## src/rtl/fpu_pkg.sv

```systemverilog
// Shared types and helpers for the FP issue/sequencing controller.
package fpu_pkg;

  typedef enum logic [3:0] {
    FADD   = 4'b0000,
    FSUB   = 4'b0001,
    FMUL   = 4'b0010,
    FDIV   = 4'b0011,
    FSQRT  = 4'b0100,
    FSGNJ  = 4'b0101,
    FSGNJN = 4'b0110,
    FSGNJX = 4'b0111,
    FEQ    = 4'b1000,
    FLE    = 4'b1001,
    FLT    = 4'b1010,
    FCVTWS = 4'b1011,
    FCVTSW = 4'b1100
  } fpuop_e;

  typedef enum logic [1:0] {
    IDLE = 2'd0,
    EXEC = 2'd1,
    DONE = 2'd2
  } seq_state_e;

  // Encodings above FCVTSW have no unit behind them.
  function automatic logic is_illegal(input logic [3:0] op);
    return op > 4'(FCVTSW);
  endfunction

  // Cycles the unit bank needs before unit_result is valid; single-cycle ops
  // and illegal ops report 0.
  function automatic int unsigned op_latency(
    input logic [3:0]  op,
    input int unsigned lat_fadd,
    input int unsigned lat_fmul,
    input int unsigned lat_fdiv,
    input int unsigned lat_fsqrt,
    input int unsigned lat_fcvtws,
    input int unsigned lat_fcvtsw
  );
    case (op)
      4'(FADD), 4'(FSUB): return lat_fadd;
      4'(FMUL):           return lat_fmul;
      4'(FDIV):           return lat_fdiv;
      4'(FSQRT):          return lat_fsqrt;
      4'(FCVTWS):         return lat_fcvtws;
      4'(FCVTSW):         return lat_fcvtsw;
      default:            return 0;
    endcase
  endfunction

endpackage

```

## src/rtl/fpu_lat_cnt.sv

```systemverilog
// Latency counter: loads a target on issue, counts while enabled, and flags
// the cycle in which the count has reached the target.
module fpu_lat_cnt #(
  parameter int unsigned CNT_W = 4
) (
  input  logic             clk,
  input  logic             rstn,
  input  logic             i_clr,
  input  logic             i_load,
  input  logic             i_en,
  input  logic [CNT_W-1:0] i_lat,
  output logic             o_done
);

  logic [CNT_W-1:0] r_cnt;
  logic [CNT_W-1:0] r_lat;

  // Count holds once it reaches the target so it can never wrap.
  always_ff @(posedge clk or negedge rstn) begin
    if (!rstn) begin
      r_cnt <= '0;
      r_lat <= '0;
    end else if (i_clr) begin
      r_cnt <= '0;
    end else if (i_load) begin
      r_cnt <= '0;
      r_lat <= i_lat;
    end else if (i_en && !o_done) begin
      r_cnt <= r_cnt + 1'b1;
    end
  end

  assign o_done = i_en && (r_cnt == r_lat);

endmodule

```

## src/rtl/fpu_seq.sv

```systemverilog
// Issue/sequencing controller between execute and the FP unit bank:
// latches one request, waits the op's latency, then holds the response.
module fpu_seq #(
  parameter int unsigned TAG_W      = 4,
  parameter int unsigned CNT_W      = 4,
  parameter int unsigned LAT_FADD   = 3,
  parameter int unsigned LAT_FMUL   = 2,
  parameter int unsigned LAT_FDIV   = 11,
  parameter int unsigned LAT_FSQRT  = 7,
  parameter int unsigned LAT_FCVTWS = 1,
  parameter int unsigned LAT_FCVTSW = 2
) (
  input  logic             clk,
  input  logic             rstn,
  input  logic             kill,
  input  logic             req_valid,
  output logic             req_ready,
  input  logic [3:0]       req_op,
  input  logic [31:0]      req_src0,
  input  logic [31:0]      req_src1,
  input  logic [TAG_W-1:0] req_tag,
  output logic [3:0]       unit_op,
  output logic [31:0]      unit_src0,
  output logic [31:0]      unit_src1,
  input  logic [31:0]      unit_result,
  output logic             resp_valid,
  input  logic             resp_ready,
  output logic [31:0]      resp_result,
  output logic [TAG_W-1:0] resp_tag,
  output logic             resp_err,
  output logic             busy
);

  import fpu_pkg::*;

  // A latency that does not fit the counter would never be reached.
  if (LAT_FADD >= 2**CNT_W || LAT_FMUL >= 2**CNT_W || LAT_FDIV >= 2**CNT_W ||
      LAT_FSQRT >= 2**CNT_W || LAT_FCVTWS >= 2**CNT_W || LAT_FCVTSW >= 2**CNT_W)
  begin : g_lat_chk
    $error("fpu_seq: every LAT_* must be < 2**CNT_W");
  end

  seq_state_e       r_state;
  seq_state_e       w_next;
  logic             w_accept;
  logic             w_done;
  logic             w_illegal;
  logic [CNT_W-1:0] w_lat;
  logic [3:0]       r_op;
  logic [31:0]      r_src0;
  logic [31:0]      r_src1;
  logic [TAG_W-1:0] r_tag;
  logic [TAG_W-1:0] r_resp_tag;
  logic [31:0]      r_result;
  logic             r_err;

  assign w_accept  = req_valid && req_ready;
  assign w_illegal = is_illegal(r_op);
  assign w_lat     = CNT_W'(op_latency(req_op, LAT_FADD, LAT_FMUL, LAT_FDIV,
                                       LAT_FSQRT, LAT_FCVTWS, LAT_FCVTSW));

  fpu_lat_cnt #(.CNT_W(CNT_W)) u_cnt (
    .clk    (clk),
    .rstn   (rstn),
    .i_clr  (kill),
    .i_load (w_accept),
    .i_en   (r_state == EXEC),
    .i_lat  (w_lat),
    .o_done (w_done)
  );

  // State register.
  always_ff @(posedge clk or negedge rstn) begin
    if (!rstn) r_state <= IDLE;
    else       r_state <= w_next;
  end

  // Next state: kill overrides everything; DONE can chain straight into EXEC.
  always_comb begin
    w_next = r_state;
    if (kill) begin
      w_next = IDLE;
    end else begin
      case (r_state)
        IDLE:    if (w_accept) w_next = EXEC;
        EXEC:    if (w_done)   w_next = DONE;
        DONE:    if (resp_ready) w_next = w_accept ? EXEC : IDLE;
        default: w_next = IDLE;
      endcase
    end
  end

  // Handshake/status outputs decoded from the current state.
  always_comb begin
    req_ready  = 1'b0;
    resp_valid = 1'b0;
    busy       = 1'b0;
    if (!kill) req_ready = (r_state == IDLE) || (r_state == DONE && resp_ready);
    resp_valid = (r_state == DONE);
    busy       = (r_state != IDLE);
  end

  // Operand/tag latch on accept; result capture on the final EXEC cycle.
  always_ff @(posedge clk or negedge rstn) begin
    if (!rstn) begin
      r_op       <= '0;
      r_src0     <= '0;
      r_src1     <= '0;
      r_tag      <= '0;
      r_resp_tag <= '0;
      r_result   <= '0;
      r_err      <= 1'b0;
    end else begin
      if (w_accept) begin
        r_op   <= req_op;
        r_src0 <= req_src0;
        r_src1 <= req_src1;
        r_tag  <= req_tag;
      end
      if (r_state == EXEC && w_done && !kill) begin
        r_result   <= w_illegal ? 32'h0 : unit_result;
        r_err      <= w_illegal;
        r_resp_tag <= r_tag;
      end
    end
  end

  // fsub reuses the adder: hand it src1 with the sign flipped.
  assign unit_op     = r_op;
  assign unit_src0   = r_src0;
  assign unit_src1   = {r_src1[31] ^ (r_op == 4'(FSUB)), r_src1[30:0]};
  assign resp_result = r_result;
  assign resp_tag    = r_resp_tag;
  assign resp_err    = r_err;

endmodule
```

## config.mk

```make
export PLATFORM = asap7
export DESIGN_NAME = fpu_seq
export DESIGN_NICKNAME = d
export VERILOG_FILES = /design/src/rtl/fpu_pkg.sv /design/src/rtl/fpu_lat_cnt.sv /design/src/rtl/fpu_seq.sv
export SDC_FILE = /design/constraint.sdc
export NUM_CORES = 1
export LEC_CHECK = 0
export ABC_AREA = 1
export ABC_CLOCK_PERIOD_IN_PS = 350
export BUFFER_PORTS_ARGS = -buffer_cell BUFx2_ASAP7_75t_R
export CAP_MARGIN = 20
export CELL_PAD_IN_SITES_DETAIL_PLACEMENT = 1
export CELL_PAD_IN_SITES_GLOBAL_PLACEMENT = 1
export CORE_UTILIZATION = 40
export CORNER = TC
export DETAILED_ROUTE_END_ITERATION = 6
export PLACE_DENSITY = 0.89
export SKIP_LAST_GASP = 1
export SYNTH_ARGS = -nofsm -noshare
export SYNTH_HDL_FRONTEND = slang
export SYNTH_SLANG_ARGS = --single-unit
```

## constraint.sdc

```tcl
# times in ps, capacitances in fF
create_clock -name clk -period 350 [get_ports clk]
set_input_delay 52.5 -clock clk [delete_from_list [all_inputs] [get_ports clk]]
set_output_delay 52.5 -clock clk [all_outputs]
set_load 5 [all_outputs]
```

==> impl_metrics.py <==
metrics = {
    "min_path": {
        "hold_path.class": "in -> async",
    },
    "yosys": {
        "synthAdderAreaFrac": 0,
        "synth_comb_area_leader": "simple AND/OR/NAND/NOR gates",
        "synth_warnings": 1,
        "synthArstFlopShare": 1.000,
        "synth_common_cells": "DFFASRHQNx1 (119), INVx1 (119), NAND2x1 (84), AO21x1 (71), AND3x1 (64)",
        "synth_compound_area_frac": 0.1540,
        "synthFlopType": "DFFASRHQNx1",
        "avgSynthCellArea_um2": 0.1386,
        "synth-seq-cells": 119,
        "synth.top_cells.by_area": "DFFASRHQNx1 (53%), NAND2x1 (8.7%), AO21x1 (7.3%)",
        "netlist-cell-type-count": 22,
        "ys_seq_area_frac": 0.5319,
        "synthSimpleGateAreaFrac": 0.1760,
        "syn_inst": 612,
        "synth_top_area_share": 0.5319,
        "synth_top_area_cell": "DFFASRHQNx1",
        "synth_area_um2": 84.81,
        "synthXorXnorAreaFrac": 0.01891,
    },
    "drt": {
        "wl_per_cell_um": 2.184,
        "drt-total-wl_mm": 2.477,
        "vias": 7042,
        "drc": 0,
        "first_pass_iters": 4,
        "ant_nets": 0,
        "dr.first_iter.drc_count": 159,
        "vias_per_cell": 6.210,
    },
    "finish": {
        "nNetsFinal": 1124,
        "drive_gt1_frac": 0.3716,
        "diodes": 0,
        "area_growth_pct": 39.78,
        "area.sequential_um2": 45.11,
        "fin_cells": 1134,
        "multiInputGateArea_um2": 29.60,
        "fillCellCount": 1532,
    },
    "setup_path": {
        "rr_startpoint": "u_cnt.r_cnt[0]",
        "worst_setup_path_start_kind": "flop",
        "cp_data_required_time_ps": 298,
        "crit_fanout": 35,
        "r2r_end": "resp_result[4]",
        "worstSetupPathType": "reg -> out",
        "crit_path_end_kind": "primary output",
        "crit_start": "r_state[0]",
        "ff2ff_path_depth": 7,
        "arrival_ps": 282,
        "r2r_setup_slack_ps": 45,
    },
    "floorplanning": {
        "initial_core_util": 0.4080,
        "die-height_um": 16.56,
        "dieArea_um2": 274.3,
        "io_pins": 217,
        "rows": 53,
        "die_w_um": 16.56,
        "coreArea_um2": 207.9,
    },
    "clocking": {
        "clock_latency_ps": 83,
        "cts_sinks": 119,
        "cts_tree": "done",
        "cts_root_buf": "BUFx4",
        "cts_htree_levels": 4,
        "clkTransAtPathRegs_ps": 15,
        "cts.path.max_buffers": 2,
        "numCtsBuffers": 17,
    },
    "placed_design": {
        "dpl.hpwl_mm": 1.502,
        "io_buffers": 216,
        "place_inst": 998,
        "place_congestion": 0.5406,
    },
    "run_status": {
        "violations": "negative hold slack",
        "status": "complete, but fails checks",
    },
    "timing": {
        "setup_viol": 0,
        "slew_headroom": 0.5426,
        "final_hold_viol_count": 1,
        "tightest_slew_ps": 146.4,
        "period_minus_slack_ps": 334.3,
        "fmax_ghz": 2.991,
        "final_max_slew_viol_count": 0,
        "fin_setup_tns_ps": 0,
        "min_period_over_period": 0.9552,
        "fin_skew_ps": 5.329,
        "timing.hold.ws_ps": -0.1163,
        "rsz0062_at_grt": "false",
    },
    "global_routing": {
        "grtUsageTotal": 0.1065,
        "grt_max_degree": 64,
        "grt_pass1_wl_mm": 3.729,
        "overflow": 0,
        "grt_pass1_vias": 6728,
    },
    "power_and_ir_drop": {
        "power_density_mw_per_mm2": 15390,
        "peakVddDrop_mv": 4.011,
        "leakagePower_uw": 0.07994,
    },
    "run": {
        "cap_violations": 0,
    },
}
[routing by layer]
layer | part of all wire | routed length, um | vias up | track usage
M1 | - | - | 2554 | -
M2 | 0.34 | 843 | 3844 | 0.2221
M3 | 0.49 | 1214 | 518 | 0.2114
M4 | 0.12 | 294 | 126 | 0.05374
M5 | 0.050 | 125 | 0 | 0.03641
M6 | 0 | 0 | 0 | 0
M7 | 0 | 0 | - | 0
[per-stage QoR]
step | instance area (um^2) | utilization | setup slack, ps | hold WS, ps | total power, uW
6_report | 118.6 | 0.5703 | 15.69 | -0.1163 | 1825
5_1_grt | 118.6 | 0.5703 | 1.707 | 0.4647 | 1880
4_1_cts | 116.9 | 0.5625 | 8.476 | 0.01644 | 1812
3_5_place_dp | 105.4 | 0.5070 | 50.36 | 58.06 | 1356
3_3_place_gp | 105.4 | 0.5070 | 55.42 | 58.43 | 1345
2_1_floorplan | 89.97 | - | 63.82 | 31.34 | 1171
[cell usage in the layout, fill, tap and decap left out, types with 4 or more instances in the layout]
cell	Yosys	layout
DFFASRHQNx1	119	119
AND3x1	64	64
TIEHIx1	1	119
BUFx6f	0	5
NOR2x1	13	13
OA21x2	7	7
NAND2x1	84	84
AO21x1	71	71
BUFx3	8	8
INVx5	0	4
INVx6	0	4
BUFx2	57	315
INVx1	119	119
XNOR2x2	5	5
OAI21x1	45	45
AOI21x1	4	4
BUFx10	0	18
XOR2x2	5	5
[how the worst max path moves through the flow]
| stage | endpoint | slack, ps | cells after the start |
|---|---|---|---|
| after detailed placement | resp_result[0] | 50 | 7 |
| after CTS | req_ready | 8 | 4 |
| after floorplan | resp_tag[0] | 64 | 8 |
| after global placement | resp_result[21] | 55 | 7 |
| final | req_ready | 16 | 4 |
| after global routing | req_ready | 2 | 4 |
[repair_timing]
| action | CTS | global route |
|---|---|---|
| pin swaps | 1 | 0 |
| endpoints found under the setup margin | 1 | 1 |
| hold buffers | 79 | 21 |
| setup buffers | 2 | 1 |
| gates cloned | 1 | 0 |
| hold endpoints to repair | 115 | 21 |
| gates resized for setup | 3 | 0 |
[power by group]
part | leakage (uW) | internal, uW | switching, uW
clock | 0.00711 | 235 | 202
combinational | 0.0529 | 283 | 530
sequential | 0.0199 | 527 | 47.3
total | 0.0799 | 1040 | 780
[cells by family (layout without fill, tap and decap cells)]
family,count (synthesis),after routing
flops,119,119
xor+xnor,10,10
compound gates,130,130
buf+inv,184,482
other cells,1,119
simple gates,168,168
[state kept, by name, indices dropped and copies added, names as in the netlist]
| register | cells |
|---|---|
| unit_op | 4 |
| r_state | 2 |
| resp_err | 1 |
| u_cnt.r_cnt | 4 |
| unit_src0 | 32 |
| resp_tag | 4 |
| r_src1 | 32 |
| u_cnt.r_lat | 4 |
| r_tag | 4 |
| resp_result | 32 |
[critical path: stages (launching register included)]
cell	delay, ps
DFFASRHQNx1	69
INVx1	27
AOI211x1	22
BUFx12	38
BUFx2	36
[cell type report]
cell class / count / share of cell area
sequential: 119 / 0.3805
multi-input combinational: 308 / 0.2497
timing repair buffer: 331 / 0.2103
inverter: 119 / 0.04391
tie: 119 / 0.04391
clock buffer: 18 / 0.03013
tap: 106 / 0.02607
clock inverter: 14 / 0.01550
Power figures use the tool's default switching activity.
